--- src/rtl/qsys_mm_arbiter.sv ---
`default_nettype none
// ============================================================================
// Module   : qsys_mm_arbiter
// Purpose  : Shares one Avalon-MM slave port between NUM_MASTERS masters.
//            One master is granted at a time and its write/read command is
//            forwarded to the slave. Read responses are routed back to the
//            issuing master through an in-order tag FIFO.
// Build    : QSYS_ARB_FIXED_PRIO_EN defined   -> fixed priority (lowest
//                                                 index requester wins)
//            QSYS_ARB_FIXED_PRIO_EN undefined -> round-robin (default)
// Ports    : clk, rst             - clock, synchronous active-high reset
//            m_writedata/m_address - packed per-master command fields
//            m_write/m_read        - per-master command strobes
//            m_waitrequest         - per-master stall (low on acceptance)
//            m_readdata            - broadcast copy of s_readdata
//            m_readdatavalid       - one-hot response strobe
//            s_*                   - slave command, response and stall
//            err_unexpected        - sticky: response with no read pending
// Revision : 1.0 - initial release
// ============================================================================
module qsys_mm_arbiter #(
  parameter int NUM_MASTERS = 2,
  parameter int WIDTH       = 32,
  parameter int ADDR_WIDTH  = 32,
  parameter int MAX_PENDING = 4
) (
  input  logic                              clk,
  input  logic                              rst,
  input  logic [NUM_MASTERS*WIDTH-1:0]      m_writedata,
  input  logic [NUM_MASTERS*ADDR_WIDTH-1:0] m_address,
  input  logic [NUM_MASTERS-1:0]            m_write,
  input  logic [NUM_MASTERS-1:0]            m_read,
  output logic [NUM_MASTERS-1:0]            m_waitrequest,
  output logic [WIDTH-1:0]                  m_readdata,
  output logic [NUM_MASTERS-1:0]            m_readdatavalid,
  output logic [WIDTH-1:0]                  s_writedata,
  output logic [ADDR_WIDTH-1:0]             s_address,
  output logic                              s_write,
  output logic                              s_read,
  input  logic [WIDTH-1:0]                  s_readdata,
  input  logic                              s_readdatavalid,
  input  logic                              s_waitrequest,
  output logic                              err_unexpected
);

  localparam int c_IDX_W = (NUM_MASTERS > 1) ? $clog2(NUM_MASTERS) : 1;
  localparam int c_PTR_W = $clog2(MAX_PENDING);
  localparam int c_CNT_W = $clog2(MAX_PENDING + 1);
  localparam logic [c_CNT_W-1:0] c_FULL = c_CNT_W'(MAX_PENDING);

  typedef enum logic [0:0] {
    ST_IDLE = 1'b0,
    ST_BUSY = 1'b1
  } state_t;

  state_t               state_q, state_d;
  logic [c_IDX_W-1:0]   grant_q, grant_d;
  logic [c_PTR_W-1:0]   wr_ptr_q, wr_ptr_d;
  logic [c_PTR_W-1:0]   rd_ptr_q, rd_ptr_d;
  logic [c_CNT_W-1:0]   count_q, count_d;
  logic                 err_q, err_d;
  logic [c_IDX_W-1:0]   tag_mem_q [MAX_PENDING];

  logic [NUM_MASTERS-1:0] w_req;
  logic                   w_any_req;
  logic [c_IDX_W-1:0]     w_pick;
  logic                   w_busy;
  logic                   w_full;
  logic                   w_accept;
  logic                   w_push;
  logic                   w_pop;
  logic                   w_has_tag;

  logic [ADDR_WIDTH-1:0]  w_addr_arr  [NUM_MASTERS];
  logic [WIDTH-1:0]       w_wdata_arr [NUM_MASTERS];

  // Unpack the flat per-master buses so the granted master can be selected
  // with a plain array index.
  for (genvar gi = 0; gi < NUM_MASTERS; gi++) begin : g_unpack
    assign w_addr_arr[gi]  = m_address[gi*ADDR_WIDTH +: ADDR_WIDTH];
    assign w_wdata_arr[gi] = m_writedata[gi*WIDTH +: WIDTH];
  end

  assign w_req     = m_write | m_read;
  assign w_any_req = |w_req;

  // --------------------------------------------------------------------------
  // Arbitration
  // --------------------------------------------------------------------------
`ifdef QSYS_ARB_FIXED_PRIO_EN
  // Scan downward so the lowest-index requester is the last to overwrite.
  always_comb begin
    w_pick = '0;
    for (int j = NUM_MASTERS - 1; j >= 0; j--) begin
      if (w_req[j]) begin
        w_pick = c_IDX_W'(j);
      end
    end
  end
`else
  logic [c_IDX_W-1:0] last_grant_q, last_grant_d;
  logic [c_IDX_W-1:0] w_cand;
  logic               w_found;

  // Search starts one past the previous winner and wraps modulo NUM_MASTERS.
  always_comb begin
    w_pick  = '0;
    w_cand  = '0;
    w_found = 1'b0;
    for (int j = 0; j < NUM_MASTERS; j++) begin
      w_cand = c_IDX_W'((int'(last_grant_q) + 1 + j) % NUM_MASTERS);
      if (!w_found && w_req[w_cand]) begin
        w_found = 1'b1;
        w_pick  = w_cand;
      end
    end
  end

  always_comb begin
    last_grant_d = last_grant_q;
    if (state_q == ST_IDLE && w_any_req) begin
      last_grant_d = w_pick;
    end
  end

  always_ff @(posedge clk) begin
    if (rst) begin
      last_grant_q <= c_IDX_W'(NUM_MASTERS - 1);
    end else begin
      last_grant_q <= last_grant_d;
    end
  end
`endif

  // --------------------------------------------------------------------------
  // Command path
  // --------------------------------------------------------------------------
  assign w_busy = (state_q == ST_BUSY);
  // Fullness is taken from the registered count, so a same-cycle pop does
  // not release a blocked read until the following cycle.
  assign w_full = (count_q == c_FULL);

  assign s_write     = w_busy & m_write[grant_q];
  assign s_read      = w_busy & m_read[grant_q] & ~w_full;
  assign s_address   = w_addr_arr[grant_q];
  assign s_writedata = w_wdata_arr[grant_q];
  assign w_accept    = (s_write | s_read) & ~s_waitrequest;

  always_comb begin
    m_waitrequest = '1;
    if (w_accept) begin
      m_waitrequest[grant_q] = 1'b0;
    end
  end

  always_comb begin
    state_d = state_q;
    grant_d = grant_q;
    case (state_q)
      ST_IDLE: begin
        if (w_any_req) begin
          grant_d = w_pick;
          state_d = ST_BUSY;
        end
      end
      ST_BUSY: begin
        if (w_accept) begin
          state_d = ST_IDLE;
        end
      end
      default: state_d = ST_IDLE;
    endcase
  end

  // --------------------------------------------------------------------------
  // Response tag FIFO
  // --------------------------------------------------------------------------
  assign w_push    = w_accept & s_read;
  assign w_has_tag = (count_q != '0);
  assign w_pop     = s_readdatavalid & w_has_tag;

  always_comb begin
    wr_ptr_d = wr_ptr_q;
    rd_ptr_d = rd_ptr_q;
    count_d  = count_q;
    if (w_push) begin
      wr_ptr_d = wr_ptr_q + c_PTR_W'(1);
    end
    if (w_pop) begin
      rd_ptr_d = rd_ptr_q + c_PTR_W'(1);
    end
    if (w_push && !w_pop) begin
      count_d = count_q + c_CNT_W'(1);
    end else if (!w_push && w_pop) begin
      count_d = count_q - c_CNT_W'(1);
    end
    err_d = err_q | (s_readdatavalid & ~w_has_tag);
  end

  assign m_readdata = s_readdata;

  always_comb begin
    m_readdatavalid = '0;
    if (w_pop) begin
      m_readdatavalid[tag_mem_q[rd_ptr_q]] = 1'b1;
    end
  end

  assign err_unexpected = err_q;

  // --------------------------------------------------------------------------
  // Registers
  // --------------------------------------------------------------------------
  always_ff @(posedge clk) begin
    if (rst) begin
      state_q  <= ST_IDLE;
      grant_q  <= '0;
      wr_ptr_q <= '0;
      rd_ptr_q <= '0;
      count_q  <= '0;
      err_q    <= 1'b0;
    end else begin
      state_q  <= state_d;
      grant_q  <= grant_d;
      wr_ptr_q <= wr_ptr_d;
      rd_ptr_q <= rd_ptr_d;
      count_q  <= count_d;
      err_q    <= err_d;
    end
  end

  // Tag storage needs no reset: entries are only read while count_q > 0.
  always_ff @(posedge clk) begin
    if (w_push) begin
      tag_mem_q[wr_ptr_q] <= grant_q;
    end
  end

endmodule
`default_nettype wire

--- config.mk ---
export PLATFORM = asap7
export DESIGN_NAME = qsys_mm_arbiter
export DESIGN_NICKNAME = d
export VERILOG_FILES = /design/src/rtl/qsys_mm_arbiter.sv
export SDC_FILE = /design/constraint.sdc
export NUM_CORES = 1
export LEC_CHECK = 0
export ABC_AREA = 1
export BUFFER_PORTS_ARGS = -buffer_cell BUFx2_ASAP7_75t_R
export CAP_MARGIN = 40
export CORE_ASPECT_RATIO = 1.2
export CORE_MARGIN = 1
export CORE_UTILIZATION = 38
export CORNER = BC
export CTS_CLUSTER_SIZE = 40
export DETAILED_ROUTE_END_ITERATION = 7
export PLACE_DENSITY = 0.93
export SETUP_SLACK_MARGIN = 2.0
export SYNTH_ARGS = -nofsm -noshare
export SYNTH_HDL_FRONTEND = slang
export SYNTH_SLANG_ARGS = --single-unit
--- constraint.sdc ---
# times in ps, capacitances in fF
create_clock -name clk -period 440 [get_ports clk]
set_input_delay 88 -clock clk [delete_from_list [all_inputs] [get_ports clk]]
set_output_delay 88 -clock clk [all_outputs]
set_load 1 [all_outputs]
== After elaboration in Yosys (flattened, before gate mapping) ==
Memories as Yosys holds them, arrays and structs flattened. A register that Yosys moved wholly into a read port is not among the register bits.
Cells that the tools add are included.
Word-level totals
  memories kept: 1
  output and inout port bits: 103
  register bits: 11
  bits of input ports: 168
  RAM bits: 4
Memories
  tag_mem_q: words 4, width 1, read ports 1, clocked after memory_dff 1, wr ports 1, line 62  | logic [c_IDX_W-1:0] tag_mem_q [MAX_PENDING];
Cells by class
  mux-type cells: 32
  add/subtract/negate cells: 6
  reduce and logical (&&, ||, !) cells: 13
  magnitude comparators: 7
  equal/unequal tests: 1
  bitwise operators: 16
Operators with widths (count)
  two-way mux 32 bit: 6
  two-way mux 1 bit: 17
  less-than comparator 1 x 2 -> 1 bit, second input constant: 4
  two-way mux 2 bit: 4
  AND 1 bit: 7
  logical AND 1 bit: 6
  two-way mux 3 bit: 2
  adder 2 x 1 -> 2 bit, second input constant: 2
  NOT 1 bit: 4
  adder 3 x 1 -> 3 bit, second input constant: 1
  equality test 3 bit, second input constant: 1
  logical NOT 1 bit: 3
  nonzero test 3 bit: 1
  subtractor 3 x 1 -> 3 bit, second input constant: 1
  adder 1 bit, second input constant: 2
  demux 1 bit (select 1 bit): 2
  >= comparator 1 bit, second input constant: 2
  >= comparator 2 bit, second input constant: 1
  NOT 1 -> 2 bit: 1
  NOT 2 bit: 1
  OR 1 bit: 2
  OR 2 bit: 1
  one-hot mux 1 bit (2 select lines): 1
  AND reduction 2 bit: 1
  other kinds (2): 2

== Longest topological paths before layout ==
Gate-level depths: netlist of run 1.
  depth after elaboration: 11
  mapped depth: 9
  mapped depth without buffers: 9

== Least setup slack after synthesis of run 1 ==
Ideal clock, no wire load.
  kind: input port to output port
  from: input port m_read[1]
  to: output port m_waitrequest[0]
  required time: 352.0 ps
  setup slack: 170.1 ps
  buffers on the path: 0
  arrival: 181.9 ps
  stages on the path: 8
  path through: INVx1 > NOR2x1 > NOR2x2 > NOR2x2 > NAND2x2 > OA21x2 > INVx1 > NAND2x1
Between the ends
  longest elaborated chain between the ends: 7
Ends and longest elaborated chain
  start: declaration: line 32  | input logic [NUM_MASTERS-1:0] m_read,
  two-way mux 1 bit (implied by the code) (2 in series): line 144  | assign s_read = w_busy & m_read[grant_q] & ~w_full;
  AND 1 bit (2 in series): line 144
  named net s_read: line 39  | output logic s_read,
  OR 1 bit: line 147  | assign w_accept = (s_write | s_read) & ~s_waitrequest;
  AND 1 bit: line 147
  two-way mux 2 bit: line 151  | if (w_accept) begin
  end: declaration: line 33  | output logic [NUM_MASTERS-1:0] m_waitrequest,
The timed path passes the listed nets, and every way through them passes these cells. The select of a mux whose other input is x is not followed.

== Worst setup path in the final report of run 1 ==
  from: register grant_q
  to: output port s_writedata[8]
Between the ends
  longest elaborated chain between the ends: 4
Ends and longest elaborated chain
  start: declaration: line 57  | logic [c_IDX_W-1:0] grant_q, grant_d;
  start signal: assignment: line 224  | grant_q <= grant_d;
  NOT 1 -> 2 bit (implied by the code): line 146  | assign s_writedata = w_wdata_arr[grant_q];
  two-way mux 32 bit (implied by the code) (3 in series): line 146
  end: declaration: line 36  | output logic [WIDTH-1:0] s_writedata,
No other way between the ends. The select of a mux whose other input is x is not followed.

==> reports/results.ini, run 1 <==
[clock_network]
clk_latency_ps = 34
cts-root-buf = BUFx2
cts.sinks = 17
cts_hold_buffers = 0
clk_pin_slew_ps = 25
ctsResizeCount = 0
htreeDepth = 1
post-cts-setup-buffers = 0
cts_buffer_depth = 2
cts_tree = done
cts_buffers = 3

[critical_path]
worstSetupStartpointType = register
path_class = register to output pin
crit_arrival_ps = 262
cp-end-kind = output pin
r2r_slack_ps = 242
cp_max_fo = 70
required_ps = 352

[final_layout]
multi_input_area_um2 = 18.5
antennaDiodeCount = 0
fin_nets = 621
drive_above_1_share_pct = 65.7
fin_util_pct = 59.2
n_fill_cell = 397
fin_area_um2 = 42.3
instances_no_fill = 520
final-seq-area_um2 = 4.96
area_growth_pct = 51.8

[synth]
synth_common_cells = 76 x AO21x1, 68 x AND2x2, 47 x BUFx2
seq_area_frac_synth_pct = 17.8
synthCells = 287
yosysWarnings = 1
ys_types = 19
yosysTopAreaCell = AO21x1
async_flop_share_pct = 0
synth.most_common_cell = AO21x1
netlist.area_leader.share_pct = 23.9
ys_ff_latch = 17
avgSynthCellArea_um2 = 0.0970
synth.cell_area_um2 = 27.8
syn_nets = 455
ys.flop_type = DFFHQNx1
synth_area_leaders = AO21x1 24%, AND2x2 21%, DFFHQNx1 18%

[pwr]
leakage_nw = 27.3
powerDensity_nw_per_um2 = 8610
peakVddDrop_uv = 2720

[placement]
place_hpwl_um = 902
io_buffers = 206
dpl.cell_count = 516
dpl_cell_area_um2 = 41.6
place_congestion = 0.560

[global_routing]
grt_pass1_wl_um = 1520
grt-ovfl-total = 0
grt_pass1_vias = 3068
grt_max_degree = 71
grt_usage_pct = 10.7

[detailed_routing]
routed_via_density = 6.08
m3_length_um = 417
drt-m2-wl_um = 297
totalWireLength_um = 1030
wl_per_cell_um = 1.97
drt_iter0_drc = 99
dr.max_layer_used = M6
dr_total_vias = 3159
drc = 0
ant_nets = 0
first_pass_iters = 3
routed-wl-m4_um = 180

[die]
die_y_um = 11.4
die_area_um2 = 112
die_w_um = 9.81
core_area_um2 = 71.4
io_pins = 271
start_util_pct = 39.0
rows = 34

[timing]
slew_headroom_pct = 55.5
finalSetupTns_ps = 0
rsz0062_at_grt = false
worst_pin_slew_ps = 142
skew_ps = 2.29
fmax_ghz = 2.86
slew_viol_final = 0
finalSetupViolations = 0
hold_viol = 0
min_period_ps = 350
fin_crit_sh_pct = 79.5

[run_status]
status = completed

[flow_run]
maxCapViolCount = 0

[worst_hold_path]
hp-class = register to register

==> where the power goes <==
group,internal (mW),switching [mW],total [mW],leakage [nW]
Combinational,0.114,0.0927,0.207,24.1
Sequential,0.0832,0.0129,0.0961,2.64
Clock,0.0394,0.0212,0.0606,0.587
==> kinds of logic (layout without fill, tap and decap cells) <==
family	after synthesis	count (layout)	synth area share, %
flops	17	17	17.8
buf+inv	69	234	15.8
xor+xnor	1	1	0.628
compound gates	90	90	29.4
simple gates	110	110	36.3
==> cell type report <==
| class | instances | area share, % |
|---|---|---|
| Multi-Input combinational cell | 201 | 43.7 |
| Timing Repair Buffer | 208 | 35.9 |
| Sequential cell | 17 | 11.7 |
| Tap cell | 68 | 4.69 |
| Inverter | 22 | 2.35 |
| Clock buffer | 4 | 1.55 |
==> per-stage QoR <==
step	total power, mW	worst slack, ps	hold slack [ps]
4_1_cts	0.365	98.0	45.9
2_1_floorplan	0.244	170	43.3
3_3_place_gp	0.303	136	44.5
5_1_grt	0.376	83.2	47.6
3_5_place_dp	0.306	134	45.1
6_report	0.364	90.3	45.7
==> critical path, stage by stage (launching register included) <==
cell and delay (ps):
DFFHQNx1 48, BUFx3 45, INVx2 11, BUFx3 45, AO21x1 35, BUFx2 15
==> layout by cell type, fill, tap and decap left out, drive strengths merged <==
cell	synthesis	routed
NAND3	1	1
AOI21	4	4
DFFHQN	17	17
INV	22	22
XOR2	1	1
NOR3	1	1
AO21	76	76
OAI21	3	3
AND3	6	6
AND2	68	68
NOR2	15	15
OR2	2	2
BUF	47	212
NAND2	17	17
OA211	1	1
OA21	6	6
==> path summary, 6_finish.rpt <==
kind / start / end / depth (start not counted)
min: tag_mem_q[3] / tag_mem_q[3] / 2
min reg2reg: tag_mem_q[3] / tag_mem_q[3] / 2
max: grant_q / s_writedata[8] / 5
max reg2reg: grant_q / grant_q / 5
==> layer usage <==
| layer | GRT usage [%] | vias up |
|---|---|---|
| M2 | 20.1 | 1466 |
| M5 | 6.11 | 20 |
| M7 | 0 | - |
| M6 | 0.799 | 0 |
| M1 | - | 1218 |
| M3 | 19.5 | 295 |
| M4 | 6.63 | 160 |
Note: power is estimated with default switching activity, not from simulation.
==> inputs of run 2 (changes only) <==
--- a/config.mk
+++ b/config.mk
@@ -5,16 +5,16 @@
 export SDC_FILE = /design/constraint.sdc
 export NUM_CORES = 1
 export LEC_CHECK = 0
-export ABC_AREA = 1
+export ABC_AREA = 0
 export BUFFER_PORTS_ARGS = -buffer_cell BUFx2_ASAP7_75t_R
 export CAP_MARGIN = 40
 export CORE_ASPECT_RATIO = 1.2
 export CORE_MARGIN = 1
-export CORE_UTILIZATION = 38
+export CORE_UTILIZATION = 32
 export CORNER = BC
 export CTS_CLUSTER_SIZE = 40
 export DETAILED_ROUTE_END_ITERATION = 7
-export PLACE_DENSITY = 0.93
+export PLACE_DENSITY = 0.84
 export SETUP_SLACK_MARGIN = 2.0
 export SYNTH_ARGS = -nofsm -noshare
 export SYNTH_HDL_FRONTEND = slang
==> constraint.sdc (replaced) <==
# times in ps, capacitances in fF
create_clock -name clk -period 310 [get_ports clk]
set_input_delay 62 -clock clk [delete_from_list [all_inputs] [get_ports clk]]
set_output_delay 62 -clock clk [all_outputs]
set_load 1 [all_outputs]
==> reports/results.ini, run 2 <==
[run_status]
status = completed

[critical_path]
crit_arrival_ps = 222  ; -40 ps
cp-end-kind = output pin
worstSetupStartpointType = register
r2r-start = grant_q
reg2regPathDepth = 6  ; +1
required_ps = 248  ; -104 ps
cp_max_fo = 18  ; -74%
r2r_slack_ps = 118  ; -123 ps
path_class = register to output pin
critical_path.top_delay_family = simple AND/OR/NAND/NOR gates
cp.buffers_inverters = 2  ; -2
path_cells = BUFx3 > AND2x2 > AO21x1 > NAND2x1 > AO21x1 > OR2x2 > BUFx2
cpMostUsedCell = AO21x1
cpPeakStageDelay_ps = 48  ; about the same
reg2reg_to = wr_ptr_q[0]
crit_slowest_cell = DFFHQNx1

[global_routing]
grt_pass1_wl_um = 1470  ; -3.3%
grt_pass1_vias = 3086  ; +0.59%
grt_max_degree = 66  ; -7.0%
grt-ovfl-total = 0  ; unchanged
grt_usage_pct = 8.61  ; -2.1 points

[timing]
min_period_ps = 284
finalSetupViolations = 0  ; unchanged
finalSetupTns_ps = 0  ; unchanged
worst_pin_slew_ps = 124  ; -18.3 ps
skew_ps = 1.80  ; -0.490 ps
fmax_ghz = 3.52
slew_headroom_pct = 61.2  ; +5.7 points
fin_crit_sh_pct = 91.7
slew_viol_final = 0  ; unchanged
hold_viol = 0  ; unchanged
rsz0062_at_grt = false

[placement]
place_hpwl_um = 862  ; -4.4%
place_congestion = 0.561  ; about the same
io_buffers = 206  ; unchanged
dpl.cell_count = 519  ; +0.58%
dpl_cell_area_um2 = 42.2  ; +1.3%

[clock_network]
cts-root-buf = BUFx2
clk_latency_ps = 33  ; about the same
cts.sinks = 17  ; unchanged
cts_tree = done
htreeDepth = 1  ; unchanged
cts_buffers = 3  ; unchanged
cts_hold_buffers = 0  ; unchanged
cts_buffer_depth = 2  ; unchanged
clk_pin_slew_ps = 23  ; about the same
ctsResizeCount = 0  ; unchanged
post-cts-setup-buffers = 0  ; unchanged

[pwr]
leakage_nw = 27.7  ; +1.2%
finalPower_mw = 0.395  ; +8.6%
peakVddDrop_uv = 2100  ; -23%
powerDensity_nw_per_um2 = 9280  ; +7.8%

[synth]
ys_ff_latch = 17  ; unchanged
synth_common_cells = 74 x AO21x1, 73 x AND2x2, 48 x BUFx2
seq_area_frac_synth_pct = 17.4  ; -0.41 points
synth.cell_area_um2 = 28.5  ; +2.4%
synth.most_common_cell = AO21x1
yosysTopAreaCell = AO21x1
avgSynthCellArea_um2 = 0.0997  ; +2.7%
synth_area_leaders = AO21x1 23%, AND2x2 22%, DFFHQNx1 17%
async_flop_share_pct = 0  ; unchanged
netlist.area_leader.share_pct = 22.7  ; -1.2 points
ys.flop_type = DFFHQNx1
ys_types = 28  ; +9
synthCells = 286  ; -0.35%
syn_nets = 454  ; -0.22%
yosysWarnings = 1  ; unchanged

[die]
die_area_um2 = 131  ; +17%
io_pins = 271  ; unchanged
die_w_um = 10.6  ; +8.2%
core_area_um2 = 85.8  ; +20%
start_util_pct = 33.2  ; -5.8 points
die_y_um = 12.3  ; +8.4%
rows = 37  ; +8.8%

[detailed_routing]
first_pass_iters = 3  ; unchanged
totalWireLength_um = 995  ; -2.9%
ant_nets = 0  ; unchanged
dr_total_vias = 3150  ; -0.28%
routed_via_density = 6.02  ; -0.86%
wl_per_cell_um = 1.90  ; -3.5%
drt_iter0_drc = 79  ; -20%
drc = 0  ; unchanged

[final_layout]
layout_common_cells = 209 x BUFx2, 74 x AO21x1, 73 x AND2x2, 17 x DFFHQNx1, 16 x INVx1
drive_above_1_share_pct = 67.3  ; +1.6 points
instances_no_fill = 523  ; +0.58%
fin_nets = 618  ; -0.48%
n_fill_cell = 454  ; +14%
layout_commonest_cell = BUFx2
area_growth_pct = 49.5
multi_input_area_um2 = 19.0  ; +2.8%
fin_area_um2 = 42.6  ; +0.79%
antennaDiodeCount = 0  ; unchanged
final-seq-area_um2 = 4.96  ; unchanged

[worst_hold_path]
hold_start = tag_mem_q[1]
hp-class = register to register
worst_hold_path.endpoint = tag_mem_q[1]
hold_depth = 1  ; -1

[flow_run]
maxCapViolCount = 0  ; unchanged

run 2: power by group:
part,switching [mW],internal [mW],total (mW)
clock network,0.0280,0.0348,0.0628
logic,0.0879,0.138,0.226
registers,0.00942,0.0971,0.106
run 2: metal layers:
metal | part of all wire [%] | global-route usage, % | routed length (um) | vias to the layer above
M1 | - | - | - | 1242
M2 | 32 | 16.8 | 316 | 1467
M3 | 42 | 17.0 | 418 | 273
M4 | 14 | 3.46 | 138 | 148
M5 | 12 | 4.62 | 118 | 20
M6 | 0.30 | 0.586 | 3 | 0
M7 | 0 | 0 | 0 | -
run 2: area by class of cell:
cell class                 instances  area share (%)
multi-input combinational        202            44.6
tap                               74            5.07
sequential                        17            11.6
clock buffer                       4            1.06
timing repair buffer             209            35.9
inverter                          17            1.78
run 2: through the flow:
step / setup WS [ps] / hold WS (ps) / utilization [%]
after floorplan: 104 / 36.6 / -
after global placement: 69.0 / 37.7 / 49.1
after detailed placement: 64.3 / 37.7 / 49.1
after CTS: 24.1 / 38.1 / 49.7
after global routing: 16.9 / 39.8 / 49.7
final: 25.9 / 37.8 / 49.7
run 2: kinds of logic (layout without fill, tap and decap cells):
| kind of cell | count (synthesis) | count (layout) | synth area share (%) |
|---|---|---|---|
| xor gates and xnor gates | 3 | 3 | 1.69 |
| DFF | 17 | 17 | 17.4 |
| AOI/OAI and AO/OA | 89 | 89 | 29.5 |
| and+or+nand+nor | 110 | 110 | 35.4 |
| buffers and inverters | 67 | 230 | 16.0 |
run 2: how the worst max path moves through the flow:
stage,depth (start not counted),from,to,slack (ps)
after detailed placement,7,grant_q,m_waitrequest[1],64
after CTS,7,grant_q,m_waitrequest[1],24
after floorplan,5,m_read[0],m_waitrequest[0],104
after global placement,7,grant_q,m_waitrequest[1],69
after global routing,7,grant_q,m_waitrequest[1],17
final,7,grant_q,m_waitrequest[0],26
